--- config.mk ---
export PLATFORM = asap7
export DESIGN_NAME = snes_pad_responder
export DESIGN_NICKNAME = d
export VERILOG_FILES = /design/src/rtl/snes_pad_responder_pkg.sv /design/src/rtl/snes_pad_responder_sync_edge.sv /design/src/rtl/snes_pad_responder.sv
export SDC_FILE = /design/constraint.sdc
export NUM_CORES = 1
export LEC_CHECK = 0
export BUFFER_PORTS_ARGS = -buffer_cell BUFx2_ASAP7_75t_R
export CORE_MARGIN = 1
export CORE_UTILIZATION = 38
export CORNER = BC
export CTS_BUF_LIST = BUFx8_ASAP7_75t_R
export DETAILED_ROUTE_END_ITERATION = 8
export HOLD_SLACK_MARGIN = 15.0
export PLACE_DENSITY = 0.58
export REMOVE_ABC_BUFFERS = 1
export SYNTH_ARGS = -nofsm -noshare
export SYNTH_HDL_FRONTEND = slang
export SYNTH_SLANG_ARGS = --single-unit
--- constraint.sdc ---
# times in ps, capacitances in fF
create_clock -name clk -period 215 [get_ports clk]
set_input_delay 0 -clock clk [delete_from_list [all_inputs] [get_ports clk]]
set_output_delay 0 -clock clk [all_outputs]
set_load 2 [all_outputs]
--- src/rtl/snes_pad_responder_pkg.sv ---
// -----------------------------------------------------------------------------
// snes_pad_responder_pkg
//   Shared definitions for the SNES controller responder:
//     - button index constants (position of each button in button_data and
//       in the serial frame)
//     - default frame length and synchronizer depth
//     - FSM state encoding
//   No ports (package).
// -----------------------------------------------------------------------------
package snes_pad_responder_pkg;

  // Number of physical buttons carried in button_data.
  localparam int NUM_BUTTONS = 12;

  // Button positions; bit k of button_data is shifted out as frame bit k.
  localparam int BTN_B      = 0;
  localparam int BTN_Y      = 1;
  localparam int BTN_SELECT = 2;
  localparam int BTN_START  = 3;
  localparam int BTN_UP     = 4;
  localparam int BTN_DOWN   = 5;
  localparam int BTN_LEFT   = 6;
  localparam int BTN_RIGHT  = 7;
  localparam int BTN_A      = 8;
  localparam int BTN_X      = 9;
  localparam int BTN_L      = 10;
  localparam int BTN_R      = 11;

  // A standard SNES pad reply is 16 bits: 12 buttons plus 4 trailing 1s.
  localparam int NUM_BITS_DEFAULT    = 16;
  localparam int SYNC_STAGES_DEFAULT = 2;

  // FSM state encoding.
  typedef logic [1:0] state_t;
  localparam logic [1:0] ST_IDLE  = 2'd0;
  localparam logic [1:0] ST_LOAD  = 2'd1;
  localparam logic [1:0] ST_SHIFT = 2'd2;
  localparam logic [1:0] ST_DONE  = 2'd3;

endpackage

--- src/rtl/snes_pad_responder_sync_edge.sv ---
// -----------------------------------------------------------------------------
// snes_sync_edge
//   Multi-flop synchronizer for one asynchronous input followed by an edge
//   detector that works only on the synchronized level.
//
//   Parameters
//     DEPTH      : number of synchronizer flops (>= 1)
//     IDLE_LEVEL : value loaded into every flop (and the edge history) on
//                  reset, so leaving reset never produces a false edge
//   Ports
//     clk   : system clock
//     reset : synchronous active-high reset
//     din   : asynchronous input
//     level : synchronized level
//     rise  : one-cycle pulse on a synchronized 0->1 transition
//     fall  : one-cycle pulse on a synchronized 1->0 transition
// -----------------------------------------------------------------------------
module snes_sync_edge #(
  parameter int   DEPTH      = 2,
  parameter logic IDLE_LEVEL = 1'b0
) (
  input  logic clk,
  input  logic reset,
  input  logic din,
  output logic level,
  output logic rise,
  output logic fall
);

  logic [DEPTH-1:0] sync_reg;
  logic             prev_reg;

  // Each stage is its own flop so any DEPTH (including 1) elaborates cleanly.
  genvar gi;
  generate
    for (gi = 0; gi < DEPTH; gi++) begin : g_stage
      if (gi == 0) begin : g_first
        always_ff @(posedge clk) begin
          if (reset) begin
            sync_reg[gi] <= IDLE_LEVEL;
          end else begin
            sync_reg[gi] <= din;
          end
        end
      end else begin : g_chain
        always_ff @(posedge clk) begin
          if (reset) begin
            sync_reg[gi] <= IDLE_LEVEL;
          end else begin
            sync_reg[gi] <= sync_reg[gi-1];
          end
        end
      end
    end
  endgenerate

  // Edge history starts at the idle level as well.
  always_ff @(posedge clk) begin
    if (reset) begin
      prev_reg <= IDLE_LEVEL;
    end else begin
      prev_reg <= sync_reg[DEPTH-1];
    end
  end

  assign level = sync_reg[DEPTH-1];
  assign rise  = sync_reg[DEPTH-1] & ~prev_reg;
  assign fall  = ~sync_reg[DEPTH-1] & prev_reg;

endmodule

--- src/rtl/snes_pad_responder.sv ---
// -----------------------------------------------------------------------------
// snes_pad_responder
//   Emulates an SNES game pad on the controller side of the link. The host
//   pulses data_latch to capture the buttons, then clocks the frame out with
//   snes_clk; one frame bit is presented per host clock, active low.
//
//   Parameters
//     NUM_BITS    : serial frame length in bits (default 16)
//     SYNC_STAGES : synchronizer depth for snes_clk and data_latch
//   Ports
//     clk         : system clock (only clock of the block)
//     reset       : synchronous active-high reset
//     snes_clk    : host shift clock, asynchronous, idles high
//     data_latch  : host latch pulse, asynchronous, active high
//     button_data : live button state, 1 = pressed, indexed per package
//     serial_data : serial reply, 0 = pressed; registered output
// -----------------------------------------------------------------------------
module snes_pad_responder
  import snes_pad_responder_pkg::*;
#(
  parameter int NUM_BITS    = NUM_BITS_DEFAULT,
  parameter int SYNC_STAGES = SYNC_STAGES_DEFAULT
) (
  input  logic                   clk,
  input  logic                   reset,
  input  logic                   snes_clk,
  input  logic                   data_latch,
  input  logic [NUM_BUTTONS-1:0] button_data,
  output logic                   serial_data
);

  // Counter must be able to hold NUM_BITS itself (the DONE value).
  localparam int               CNT_W    = $clog2(NUM_BITS + 1);
  localparam logic [CNT_W-1:0] LAST_IDX = CNT_W'(NUM_BITS - 1);
  localparam logic [CNT_W-1:0] CNT_ONE  = CNT_W'(1);

  // ---------------------------------------------------------------------------
  // Host input synchronization and edge detection
  // ---------------------------------------------------------------------------
  logic clk_level, clk_rise, clk_fall;
  logic latch_level, latch_rise, latch_fall;

  snes_sync_edge #(
    .DEPTH      (SYNC_STAGES),
    .IDLE_LEVEL (1'b1)
  ) u_clk_sync (
    .clk   (clk),
    .reset (reset),
    .din   (snes_clk),
    .level (clk_level),
    .rise  (clk_rise),
    .fall  (clk_fall)
  );

  snes_sync_edge #(
    .DEPTH      (SYNC_STAGES),
    .IDLE_LEVEL (1'b0)
  ) u_latch_sync (
    .clk   (clk),
    .reset (reset),
    .din   (data_latch),
    .level (latch_level),
    .rise  (latch_rise),
    .fall  (latch_fall)
  );

  // The shift clock's level and falling edge carry no meaning for this
  // protocol; only its rising edge advances the frame.
  logic unused_snes_clk;
  assign unused_snes_clk = &{1'b0, clk_level, clk_fall};

  // ---------------------------------------------------------------------------
  // State
  // ---------------------------------------------------------------------------
  state_t              state_reg,  state_next;
  logic [CNT_W-1:0]    count_reg,  count_next;
  logic [NUM_BITS-1:0] frame_reg,  frame_next;
  logic                serial_reg, serial_next;

  // Frame image of the live buttons: inverted buttons, then padding 1s.
  logic [NUM_BITS-1:0] frame_live;

  genvar gi;
  generate
    for (gi = 0; gi < NUM_BITS; gi++) begin : g_frame
      if (gi < NUM_BUTTONS) begin : g_btn
        assign frame_live[gi] = ~button_data[gi];
      end else begin : g_pad
        assign frame_live[gi] = 1'b1;
      end
    end
  endgenerate

  // One-hot compare of the next counter value against every bit position.
  // This avoids indexing the frame with a counter that is one bit wider than
  // the frame index and can legally hold the out-of-range value NUM_BITS.
  logic [NUM_BITS-1:0] bit_hit;
  logic                sel_bit;

  generate
    for (gi = 0; gi < NUM_BITS; gi++) begin : g_sel
      assign bit_hit[gi] = frame_reg[gi] & (count_next == CNT_W'(gi));
    end
  endgenerate

  assign sel_bit = |bit_hit;

  // ---------------------------------------------------------------------------
  // Next-state logic
  // ---------------------------------------------------------------------------
  always_comb begin
    state_next = state_reg;
    count_next = count_reg;
    frame_next = frame_reg;

    if (latch_rise) begin
      // A new latch always wins, even over a same-cycle clock edge or an
      // in-flight frame.
      state_next = ST_LOAD;
      count_next = '0;
      frame_next = frame_live;
    end else begin
      case (state_reg)
        ST_LOAD: begin
          if (latch_fall) begin
            // Frame keeps the copy from the last latch-high cycle.
            state_next = ST_SHIFT;
            count_next = '0;
          end else if (latch_level) begin
            frame_next = frame_live;
          end
        end

        ST_SHIFT: begin
          if (clk_rise) begin
            count_next = count_reg + CNT_ONE;
            if (count_reg == LAST_IDX) begin
              state_next = ST_DONE;
            end
          end
        end

        // IDLE and DONE only leave on a latch rising edge.
        default: begin
        end
      endcase
    end
  end

  // Output is computed from the next state so serial_data updates on the same
  // clk edge as the counter.
  always_comb begin
    serial_next = 1'b1;
    case (state_next)
      ST_IDLE:  serial_next = 1'b1;
      ST_LOAD:  serial_next = ~button_data[0];
      ST_SHIFT: serial_next = sel_bit;
      ST_DONE:  serial_next = 1'b0;
      default:  serial_next = 1'b1;
    endcase
  end

  always_ff @(posedge clk) begin
    if (reset) begin
      state_reg  <= ST_IDLE;
      count_reg  <= '0;
      frame_reg  <= '1;
      serial_reg <= 1'b1;
    end else begin
      state_reg  <= state_next;
      count_reg  <= count_next;
      frame_reg  <= frame_next;
      serial_reg <= serial_next;
    end
  end

  assign serial_data = serial_reg;

endmodule

# --- Word-level counts from Yosys, hierarchy flattened ---
# Index checks and enable logic that the tools add are counted.
classes:
  addsub: 1
  multipliers: 0
  div: 0
  n_lt_le_gt_ge: 0
  n_eq_ne: 22
  n_shift: 0
  mux: 14
  bitwise: 30
  reduce_logical: 6
op_table:
  columns: ["operator", "count"]
  rows:
  - ["$mux 12", 4]
  - ["$eq 5x4->1 const B", 9]
  - ["$eq 5x3->1 const B", 4]
  - ["$reduce_or 16->1", 1]
  - ["$and 1x1->1", 15]
  - ["$mux 5", 3]
  - ["$not 1->1", 15]
  - ["$eq 5x2->1 const B", 2]
  - ["$pmux 5 s2", 1]
  - ["$mux 2", 4]
  - ["$eq 2x2->1 const B", 3]
  - ["$add 5x1->5 const B", 1]
  - ["$eq 5x1->1 const B", 1]
  - ["$logic_not 5->1", 1]
  - ["$eq 2x1->1 const B", 2]
  - ["$pmux 1 s4", 1]
  - ["$pmux 2 s2", 1]
  - ["$reduce_bool 2->1", 2]
  - ["$reduce_and 3->1", 1]
  - ["$logic_not 2->1", 1]
  - ["$ne 2x2->1 const B", 1]
totals:
  reg_bits: 26
  latch_bits: 0
  ramBits: 0
  rom_bits: 0
  input_bits: 16
  out_inout_bits: 1
  word_cells: 83
  mem_count: 0

# --- Depth between registers and ports, before layout ---
# Gate-level depths: netlist of run 1.
logic_depth:
  word_depth: 9
  depth_mapped: 9
  depth_no_buf: 7

# --- By module ---
# Synthesis of run 1 repeated with hierarchy kept, for this count alone.
unflattened:
  hier_cells: 172
  area_unflattened_um2: 22.424
by_module_without_submodules:
  columns: ["mod", "n_inst", "cells_each", "area_per_inst_um2", "seq_area_each_um2"]
  rows:
  - ["snes_pad_responder", 1, 152, 19.421, 5.832]
  - ["snes_sync_edge", 2, 10, 1.502, 0.875]

# --- Least setup slack after synthesis of run 1 ---
# Ideal clock, no wire load.
synth_timing:
  path_type: "flip-flop to flip-flop"
  start: "reg u_latch_sync.sync_reg[1], in the netlist u_latch_sync.level"
  end: "reg serial_reg, in the netlist serial_data"
  setup_time_ps: 5.8
  arrival_ps: 198.8
  t_required_ps: 209.2
  path_slack_ps: 10.4
  stages_incl_launch_ff: 9
  n_path_buf: 2
  synth_period_minus_slack_ps: 204.6
  cell_sequence: "DFFHQNx1 -> BUFx6f -> INVx4 -> OR4x2 -> AO32x1 -> BUFx6f -> OA211x2 -> OR4x1 -> AO31x2"
synth_between:
  elab_chain_len: 9
  elab_cells_between_ends: 43
  classes_between: "eq/ne: 18; mux: 7; bitwise: 15; reduce/logical: 3"
synth_lines:
  columns: ["element", "line_no", "rtl"]
  rows:
  - ["from (decl)", "snes_pad_responder_sync_edge.sv:30", "logic [DEPTH-1:0] sync_reg;"]
  - ["from (signal, indexed assignment)", "snes_pad_responder_sync_edge.sv:50", "sync_reg[gi] <= sync_reg[gi-1];"]
  - ["$not 1->1", "snes_pad_responder_sync_edge.sv:68", "assign fall = ~sync_reg[DEPTH-1] & prev_reg;"]
  - ["$and 1x1->1", "snes_pad_responder_sync_edge.sv:68", null]
  - ["$mux 5", "snes_pad_responder.sv:125", "if (latch_fall) begin"]
  - ["$pmux 5 s2", "snes_pad_responder.sv:123", "case (state_reg)"]
  - ["$mux 5", "snes_pad_responder.sv:116", "if (latch_rise) begin"]
  - ["$eq 5x1->1, or another cell as far along", "snes_pad_responder.sv:102", "assign bit_hit[gi] = frame_reg[gi] & (count_next == CNT_W'(gi));"]
  - ["$and 1x1->1", "snes_pad_responder.sv:102", null]
  - ["$reduce_or 16->1", "snes_pad_responder.sv:106", "assign sel_bit = |bit_hit;"]
  - ["$pmux 1 s4 *", "snes_pad_responder.sv:154", "case (state_next)"]
  - ["to (signal assigned)", "snes_pad_responder.sv:173", "serial_reg <= serial_next;"]
  - ["to (decl)", "snes_pad_responder.sv:78", "logic serial_reg, serial_next;"]
# Every way passes the cells marked *; elsewhere a longest branch is shown, timed or not.
# A chain may end at the register's enable or synchronous reset.

# --- Final worst setup path of run 1 ---
layout_timing:
  start: "reg state_reg[0]"
  end: "reg serial_reg, in the netlist serial_data"
layout_between:
  elab_chain_len: 7
  elab_cells_between_ends: 43
  classes_between: "eq/ne: 20; mux: 8; bitwise: 12; reduce/logical: 3"
layout_lines:
  columns: ["element", "line_no", "rtl"]
  rows:
  - ["from (decl)", "snes_pad_responder.sv:75", "state_t state_reg, state_next;"]
  - ["from (signal assigned)", "snes_pad_responder.sv:170", "state_reg <= state_next;"]
  - ["$eq 2x2->1 / $eq 2x1->1 (equally long branches)", "snes_pad_responder.sv:123", null]
  - ["$pmux 5 s2", "snes_pad_responder.sv:123", null]
  - ["$mux 5", "snes_pad_responder.sv:116", null]
  - ["$eq 5x1->1, or another cell as far along", "snes_pad_responder.sv:102", null]
  - ["$and 1x1->1", "snes_pad_responder.sv:102", null]
  - ["$reduce_or 16->1", "snes_pad_responder.sv:106", null]
  - ["$pmux 1 s4 *", "snes_pad_responder.sv:154", null]
# Marked as above.

==> qor.yml, run 1 <==
tightestPinTransition_ps: 98.67
p_sw_w: 0.00008499
hold_slack_ps: 16.89
io_buffers: 16
ys_warn_count: 1
cp_common_cell: "OR3x1"
nets: 245
grt_pass1_wl_microns: 611
rr_worst_depth: 7
clkPwrFrac_pct: 37.0
setup_viol: 0
clk_pin_slew_ps: 15
start_util_pct: 38.78
dp_hpwl_microns: 239.4
cts_tree: "done"
worstSetupEndpointType: "register"
period_needed_ps: 205.6
peakVddDrop_v: 0.005150
synthTopCellsByArea: "DFFHQNx1 (39%), NAND2x1 (15%), AO21x1 (5.9%)"
drt_iter0_drc: 40
ys_ff_latch: 26
power_frac_comb_pct: 13.2
netlist_instances: 152
tns_ps: 0
hold_viol: 0
grt_max_degree: 15
p_int_w: 0.0003024
status: "complete, no violations"
layout-drive-gt1-share_pct: 49.56
die_y_microns: 9.119
rows: 26
cts_setup_buffers: 0
hold-path-endpoint: "frame_reg[7]"
wl_per_cell_microns: 1.264
yosysSeqAreaShare_pct: 39.36
yosysUniqueCellTypes: 30
yosysMostFrequentCell: "NAND2x1"
max-cap-violations: 0
power.density_mw_per_mm2: 14600
timing.max_slew.rel_slack_pct: 69.17
dpl_cell_area_sq_um: 21.59
grt_pass1_vias: 1516
syn_area_sq_um: 19.26
cp_slowest_cell: "DFFHQNx1"
cp.required_ps: 248
dieArea_sq_um: 83.16
clock_sinks: 26
hold_path_depth: 4
io_pins: 17
dr.pass1.iters: 4
slowest_delay_ps: 49
vias_per_cell: 5.436
grt_usage_pct: 5.904
cp_cell_sequence: "INVx2, OR5x1, OR3x1, OR3x1, OA21x2, OR4x1, AO31x2"
r2r_slack_ps: 9
grt_overflow: 0
post-route-drc-count: 0
cts_buffers: 3
fp.dieW_microns: 9.119
reg2reg_from: "state_reg[0]"
diodes: 0
drt-total-wl_microns: 354
cts.htree.levels: 1
min_period_over_period_pct: 95.65
clkLatencyLatePin_ps: 35
hold_path_class: "input pin to register"
crit_path_start: "state_reg[0]"
fmax_mhz: 4863
finalWeightedCongestion: 0.4919
fin_skew_ps: 1.416
swShare_pct: 21.94
leakagePower_nw: 18.29
cts_buffer_depth: 2
area_growth_pct: 37.78
largest_reg_flops: 12
slew_viol_final: 0
crit_type: "register to register"
pwr-share-seq_pct: 49.7
yosys-top-cells-count: "NAND2x1 (33), DFFHQNx1 (26), INVx1 (15), AO21x1 (13), AND2x2 (7)"
antenna_left: 0
cp-start-kind: "register"
holdCritStartpoint: "reset"
final_core_utilization_pct: 53.44
rsz0062_at_grt: "false"
arrival_ps: 238
crit_fanout: 5
synth.largest_area_cell: "DFFHQNx1"
reg2reg_to: "serial_data"
synth_ff_type: "DFFHQNx1"
core_area_sq_um: 49.66
cts_root_buf: "BUFx8"
num_vias: 1522
syn-mean-instance-area_sq_um: 0.1267
async_flop_share_pct: 0
synth_top_area_share_pct: 39.36
final_area_sq_um: 26.54
worst max-delay path by stage:
stage | depth (start not counted) | endpoint
floorplan | 6 | serial_data
global placement | 6 | serial_data
detailed placement | 6 | serial_data
CTS | 6 | serial_data
global route | 7 | serial_data
finish | 7 | serial_data
what timing repair did:
action	in CTS	in global routing
hold endpoints to repair	19	0
hold buffers	58	0
endpoints found under the setup margin	0	1
gates resized for setup	0	1
power groups by stage:
stage	logic [W]	registers, W	clock network [W]
3_5_place_dp	0.0000323	0.000199	0
3_3_place_gp	0.0000320	0.000199	0
4_1_cts	0.0000508	0.000193	0.000145
5_1_grt	0.0000535	0.000193	0.000150
2_1_floorplan	0.0000195	0.000199	0
6_report	0.0000513	0.000193	0.000143
worst max-delay path: cells and delay by family (launching register included):
kind	cells	cell delay, ps
compound gates	2	30
buf+inv	1	9
flops	1	49
simple gates	4	115
cells in the final DEF (no fill, tap or decap), types with 3 or more instances in the layout:
cell type   n
AND2x2      7
AND3x1      3
AO21x1     13
BUFx2      74
BUFx3       6
BUFx8       4
DFFHQNx1   26
INVx1      15
NAND2x1    33
NOR2x1      5
OA211x2     6
OA21x2      4
OAI21x1     4
OR3x1       4
OR4x1       5
per-stage QoR:
step / instances / setup WS (ps) / power [W]
after CTS: 280 / 5.275 / 0.0003887
after floorplan: 144 / 2.033 / 0.0002182
final: 280 / 9.350 / 0.0003874
after global placement: 218 / 8.457 / 0.0002308
after detailed placement: 218 / 4.829 / 0.0002311
after global routing: 280 / 4.071 / 0.0003962
cells by family (layout without fill, tap and decap cells):
group,after synthesis,in the layout,share of synthesized area [%]
buffers and inverters,26,102,9.008
XOR/XNOR,2,2,1.665
AO/OA/AOI/OAI,33,33,19.00
flip-flops,26,26,39.36
AND/OR/NAND/NOR,65,65,30.96
area by class of cell:
type | instances | area [sq um]
fill | 255 | 23.12
timing repair buffer | 80 | 5.919
clock buffer | 4 | 0.6998
inverter | 18 | 0.8602
multi-input combinational | 100 | 9.958
sequential | 26 | 7.582
tap | 52 | 1.516
layer usage:
metal  wire [microns]  GRT usage [%]  vias to the layer above
M5                 12          1.933                        0
M6                  0              0                        0
M4                 24          1.490                       14
M7                  0              0                        -
M2                132          12.00                      789
M1                  -              -                      656
M3                184          12.98                       63
(Power assumes the default switching activity.)
==> inputs of run 2 (changes only) <==
--- a/config.mk
+++ b/config.mk
@@ -5,14 +5,14 @@
 export SDC_FILE = /design/constraint.sdc
 export NUM_CORES = 1
 export LEC_CHECK = 0
-export BUFFER_PORTS_ARGS = -buffer_cell BUFx2_ASAP7_75t_R
 export CORE_MARGIN = 1
 export CORE_UTILIZATION = 38
 export CORNER = BC
 export CTS_BUF_LIST = BUFx8_ASAP7_75t_R
 export DETAILED_ROUTE_END_ITERATION = 8
+export DONT_BUFFER_PORTS = 1
 export HOLD_SLACK_MARGIN = 15.0
-export PLACE_DENSITY = 0.58
+export PLACE_DENSITY = 0.55
 export REMOVE_ABC_BUFFERS = 1
 export SYNTH_ARGS = -nofsm -noshare
 export SYNTH_HDL_FRONTEND = slang
==> run 2 against run 1 <==
Effect of this change:
- non-clock buffer count decreased by 10
- utilization decreased by 1.5 points
- die area unchanged
- register-to-register slack got worse by 4 ps
- flip-flop and latch count unchanged
- wire length increased by 4.2%
- critical path type unchanged
==> qor.yml, run 2 (synthesis gave the netlist of run 1 again) <==
dr.pass1.iters: 4  # unchanged
mostFrequentLayoutCells: "BUFx2 (65), NAND2x1 (33), DFFHQNx1 (25), INVx1 (15), AO21x1 (13)"
leakagePower_nw: 17.76  # -2.9%
dieArea_sq_um: 83.16  # unchanged
grt_max_degree: 18  # +3
period_needed_ps: 209.9  # +4.266 ps
nets: 235  # -4.1%
area_growth_pct: 33.91
status: "complete, no violations"
holdCritStartpoint: "reset"
reg2reg_from: "state_reg[1]"
clock_sinks: 26  # unchanged
num_vias: 1497  # -1.6%
finalNonFillerCells: 270  # -3.6%
clk_pin_slew_ps: 15  # about the same
grt_usage_pct: 6.157  # +0.25 points
wl_per_cell_microns: 1.367  # +8.1%
cp_slowest_cell: "DFFHQNx2"
grt_overflow: 0  # unchanged
hold-path-endpoint: "u_clk_sync.level"
fmax_mhz: 4764  # -2.0%
layout-drive-gt1-share_pct: 47.25  # -2.3 points
cp_cell_sequence: "INVx2, OR4x2, AO32x1, OA211x2, OR4x1, AO31x2"
io_pins: 17  # unchanged
dpl_cell_area_sq_um: 20.34  # -5.8%
drt_iter0_drc: 36  # -10%
crit_fanout: 7  # +2
final_area_sq_um: 25.79  # -2.8%
largest_reg_flops: 12  # unchanged
rr_worst_depth: 6  # -1
multi_input_area_sq_um: 9.944  # -0.15%
grt_pass1_vias: 1535  # +1.3%
reg2reg_to: "serial_data"
busiest_layer: "M3"
hold_viol: 0  # unchanged
diodes: 0  # unchanged
rows: 26  # unchanged
cts_setup_buffers: 0  # unchanged
cp.buffers_inverters: 1  # unchanged
place_ws_ps: 3.903  # -0.9259 ps
io_buffers: 0  # -16
finalWorstSetupSlack_ps: 5.084  # -4.266 ps
fp.dieW_microns: 9.119  # unchanged
core_area_sq_um: 49.66  # unchanged
rsz0062_at_grt: "false"
hold_path_class: "input pin to register"
cts.htree.levels: 1  # unchanged
cts_buffers: 3  # unchanged
min_period_over_period_pct: 97.64  # +2.0 points
peakVddDrop_v: 0.003682  # -29%
power.density_mw_per_mm2: 14870  # +1.9%
use_m3_pct: 13.77  # +0.79 points
vias_per_cell: 5.544  # +2.0%
setup_viol: 0  # unchanged
antenna_left: 0  # unchanged
r2r_slack_ps: 5  # -4 ps
cp.required_ps: 247  # about the same
slew_viol_final: 0  # unchanged
arrival_ps: 242  # +4 ps
tightestPinTransition_ps: 98.10  # -0.5677 ps
cts_root_buf: "BUFx8"
clkLatencyLatePin_ps: 36  # about the same
worstSetupEndpointType: "register"
m2_usage_pct: 11.85  # -0.15 points
final-seq-area_sq_um: 7.596  # +0.19%
m4_usage_pct: 1.593  # +0.10 points
cts_buffer_depth: 2  # unchanged
post-route-drc-count: 0  # unchanged
cp-start-kind: "register"
critical-path-top-delay-family: "compound AO/OA/AOI/OAI gates"
crit_type: "register to register"
fin_skew_ps: 2.118  # +0.7025 ps
fillers: 264  # +3.5%
cts_tree: "done"
grt_pass1_wl_microns: 628  # +2.8%
slowest_delay_ps: 49  # about the same
hold_path_depth: 5  # +1
max-cap-violations: 0  # unchanged
dp_cells: 201  # -7.8%
timing.max_slew.rel_slack_pct: 69.34  # +0.18 points
tns_ps: 0  # unchanged
drt-total-wl_microns: 369  # +4.2%
finalWeightedCongestion: 0.5012  # +1.9%
dp_hpwl_microns: 238.1  # -0.54%
final_common_cell: "BUFx2"
hold_slack_ps: 15.27  # -1.616 ps
start_util_pct: 38.78  # unchanged
die_y_microns: 9.119  # unchanged
[run 2: worst max path at each step]
| stage | start | slack, ps | endpoint | cells past startpoint |
|---|---|---|---|---|
| after CTS | state_reg[1] | 3 | serial_data | 6 |
| after floorplan | u_latch_sync.level | 2 | serial_data | 6 |
| after detailed placement | state_reg[1] | 4 | serial_data | 6 |
| after global placement | state_reg[1] | 7 | serial_data | 6 |
| after global routing | state_reg[1] | 1 | serial_data | 6 |
| final | state_reg[1] | 5 | serial_data | 6 |
[run 2: what timing repair did]
item	4_1_cts	5_1_grt
hold endpoints to repair	26	0
endpoints found under the setup margin	0	1
hold buffers	65	0
gates resized for setup	0	1
[run 2: per-stage QoR]
step | utilization (%) | total power, W
finish | 51.94 | 0.0003835
global route | 51.94 | 0.0003907
CTS | 51.91 | 0.0003840
detailed placement | 40.96 | 0.0002216
global placement | 40.96 | 0.0002214
floorplan | - | 0.0002182
[run 2: worst reg2reg max path, stage delays in order, from the launching register on]
cell and delay (ps):
DFFHQNx2 49, INVx2 9, OR4x2 37, AO32x1 38, OA211x2 31, OR4x1 28, AO31x2 16
[run 2: layout make-up]
type / instances / area share [%]
Multi-Input combinational cell: 100 / 38.55
Sequential cell: 26 / 29.45
Timing Repair Buffer: 70 / 20.07
Tap cell: 52 / 5.879
Inverter: 18 / 3.335
Clock buffer: 4 / 2.713
[run 2: power by group]
group          internal, W  switching [W]  leakage (nW)  total [W]
Combinational    0.0000269      0.0000210          13.4  0.0000479
Clock            0.0000844      0.0000586         0.609   0.000143
Sequential        0.000188     0.00000439          3.73   0.000193
Total             0.000299      0.0000840          17.8   0.000384
[run 2: layer usage]
metal | wire length [microns] | vias up | part of all wire, %
M1 | - | 636 | -
M2 | 145 | 803 | 39
M3 | 197 | 40 | 53
M4 | 14 | 18 | 3.8
M5 | 12 | 0 | 3.3
M6 | 0 | 0 | 0
M7 | 0 | - | 0
==> inputs of run 3 (changes only) <==
--- a/config.mk
+++ b/config.mk
@@ -12,8 +12,7 @@
 export DETAILED_ROUTE_END_ITERATION = 8
 export DONT_BUFFER_PORTS = 1
 export HOLD_SLACK_MARGIN = 15.0
-export PLACE_DENSITY = 0.55
-export REMOVE_ABC_BUFFERS = 1
+export PLACE_DENSITY = 0.64
 export SYNTH_ARGS = -nofsm -noshare
 export SYNTH_HDL_FRONTEND = slang
 export SYNTH_SLANG_ARGS = --single-unit
==> run 3 against run 2 <==
Effect of this change:
- worst hold slack improved by 1.7 ps
- wire length decreased by 5.7%
- combinational power is 0.8% lower
- final area down 0.11%
- register-to-register slack is essentially flat
- critical path type unchanged
- critical endpoint unchanged
==> qor.yml, run 3 (synthesis gave the netlist of run 1 again) <==
max-cap-violations: 0  # unchanged
multi_input_area_sq_um: 9.944  # unchanged
largest_reg_flops: 12  # unchanged
cts_buffers: 3  # unchanged
reg2reg_from: "count_reg[1]"
drt-total-wl_microns: 348  # -5.7%
wl_per_cell_microns: 1.284  # -6.0%
tns_ps: 0  # unchanged
area_growth_pct: 33.76
slew_viol_final: 0  # unchanged
rr_worst_depth: 8  # +2
cts_buffer_depth: 2  # unchanged
vias_per_cell: 5.565  # +0.36%
num_vias: 1508  # +0.73%
core_area_sq_um: 49.66  # unchanged
rsz0062_at_grt: "false"
finalWeightedCongestion: 0.4769  # -4.8%
status: "complete, no violations"
dr.pass1.iters: 2  # -2
nets: 236  # +0.43%
crit_type: "register to register"
hold_path_depth: 5  # unchanged
arrival_ps: 244  # +2 ps
hold_path_class: "input pin to register"
period_needed_ps: 210.5  # +0.6008 ps
post-route-drc-count: 0  # unchanged
syn_nets: 168
holdCritStartpoint: "reset"
cts_tree: "done"
fin_skew_ps: 1.624  # -0.4943 ps
crit_fanout: 6  # -1
setup_viol: 0  # unchanged
io_buffers: 0  # unchanged
mostFrequentLayoutCells: "BUFx2 (65), NAND2x1 (33), DFFHQNx1 (26), INVx1 (15), AO21x1 (13)"
hold-path-endpoint: "u_clk_sync.prev_reg"
fmax_mhz: 4750  # -0.29%
worstSetupEndpointType: "register"
io_pins: 17  # unchanged
die_y_microns: 9.119  # unchanged
tightestPinTransition_ps: 97.08  # -1.021 ps
timing.max_slew.rel_slack_pct: 69.66  # +0.32 points
dieArea_sq_um: 83.16  # unchanged
dp_hpwl_microns: 223.3  # -6.2%
antenna_left: 0  # unchanged
start_util_pct: 38.78  # unchanged
grt_pass1_vias: 1542  # +0.46%
grt_overflow: 0  # unchanged
r2r_slack_ps: 4  # about the same
hold_viol: 0  # unchanged
final-seq-area_sq_um: 7.582  # -0.19%
cts.htree.levels: 1  # unchanged
fp.dieW_microns: 9.119  # unchanged
place_ws_ps: 7.373  # +3.470 ps
layout-drive-gt1-share_pct: 47.03  # -0.22 points
clk_pin_slew_ps: 14  # about the same
leakagePower_nw: 17.82  # +0.32%
finalWorstSetupSlack_ps: 4.483  # -0.6008 ps
grt_pass1_wl_microns: 605  # -3.7%
cp-start-kind: "register"
min_period_over_period_pct: 97.91  # +0.28 points
peakVddDrop_v: 0.003140  # -15%
fillers: 243  # -8.0%
rows: 26  # unchanged
cts_root_buf: "BUFx8"
clock_sinks: 26  # unchanged
cp.required_ps: 249  # about the same
clkLatencyLatePin_ps: 35  # about the same
grt_max_degree: 18  # unchanged
power.density_mw_per_mm2: 14260  # -4.1%
grt_usage_pct: 5.899  # -0.26 points
diodes: 0  # unchanged
reg2reg_to: "serial_data"
drt_iter0_drc: 9  # -75%
final_common_cell: "BUFx2"
[run 3: stage by stage]
stage	utilization [%]	area (sq um)	power, W	hold WS (ps)	cells
final	51.88	25.76	0.0003673	16.92	271
after global routing	51.88	25.76	0.0003752	17.93	271
after CTS	51.88	25.76	0.0003696	16.54	271
after floorplan	-	19.26	0.0002220	2.153	152
after detailed placement	41.13	20.43	0.0002215	-1.975	202
after global placement	41.13	20.43	0.0002214	-2.168	202
[run 3: cell type report]
class / count / share of cell area [%]
clock buffers: 3 / 2.037
clock inverters: 1 / 0.2830
inverters: 18 / 3.339
multi-input cells: 100 / 38.60
flip-flops and latches: 26 / 29.43
well taps: 52 / 5.886
repair buffers: 71 / 20.43
[run 3: how the worst max path moves through the flow]
stage	start	endpoint	depth (start not counted)
global route	count_reg[1]	serial_data	8
floorplan	u_latch_sync.level	serial_data	8
CTS	count_reg[1]	serial_data	8
detailed placement	state_reg[1]	serial_data	6
finish	count_reg[1]	serial_data	8
global placement	state_reg[1]	serial_data	6
[run 3: repair_timing]
item,4_1_cts,5_1_grt
hold buffers,65,0
setup buffers,0,0
hold endpoints to repair,26,0
gates resized for setup,0,0
[run 3: routing by layer]
metal / track usage, % / vias to the layer above / wire [microns]
M2: 11.44 / 800 / 135
M5: 2.309 / 0 / 12
M3: 12.78 / 57 / 175
M6: 0 / 0 / 0
M1: - / 638 / -
M4: 1.953 / 13 / 24
M7: 0 / - / 0
[run 3: critical path, stage by stage (launching register included)]
cell,delay (ps)
DFFHQNx1,50
OR3x1,25
OR4x1,36
OR3x1,22
OA211x2,26
NOR2x1,11
AOI21x1,8
BUFx2,15
AO31x2,14
[run 3: report_power, final]
part           internal [W]  leakage [nW]  switching, W  total [W]
combinational     0.0000268          13.6     0.0000207  0.0000475
clock             0.0000661         0.506     0.0000612   0.000127
sequential         0.000188          3.69    0.00000432   0.000193
total              0.000281          17.8     0.0000862   0.000367
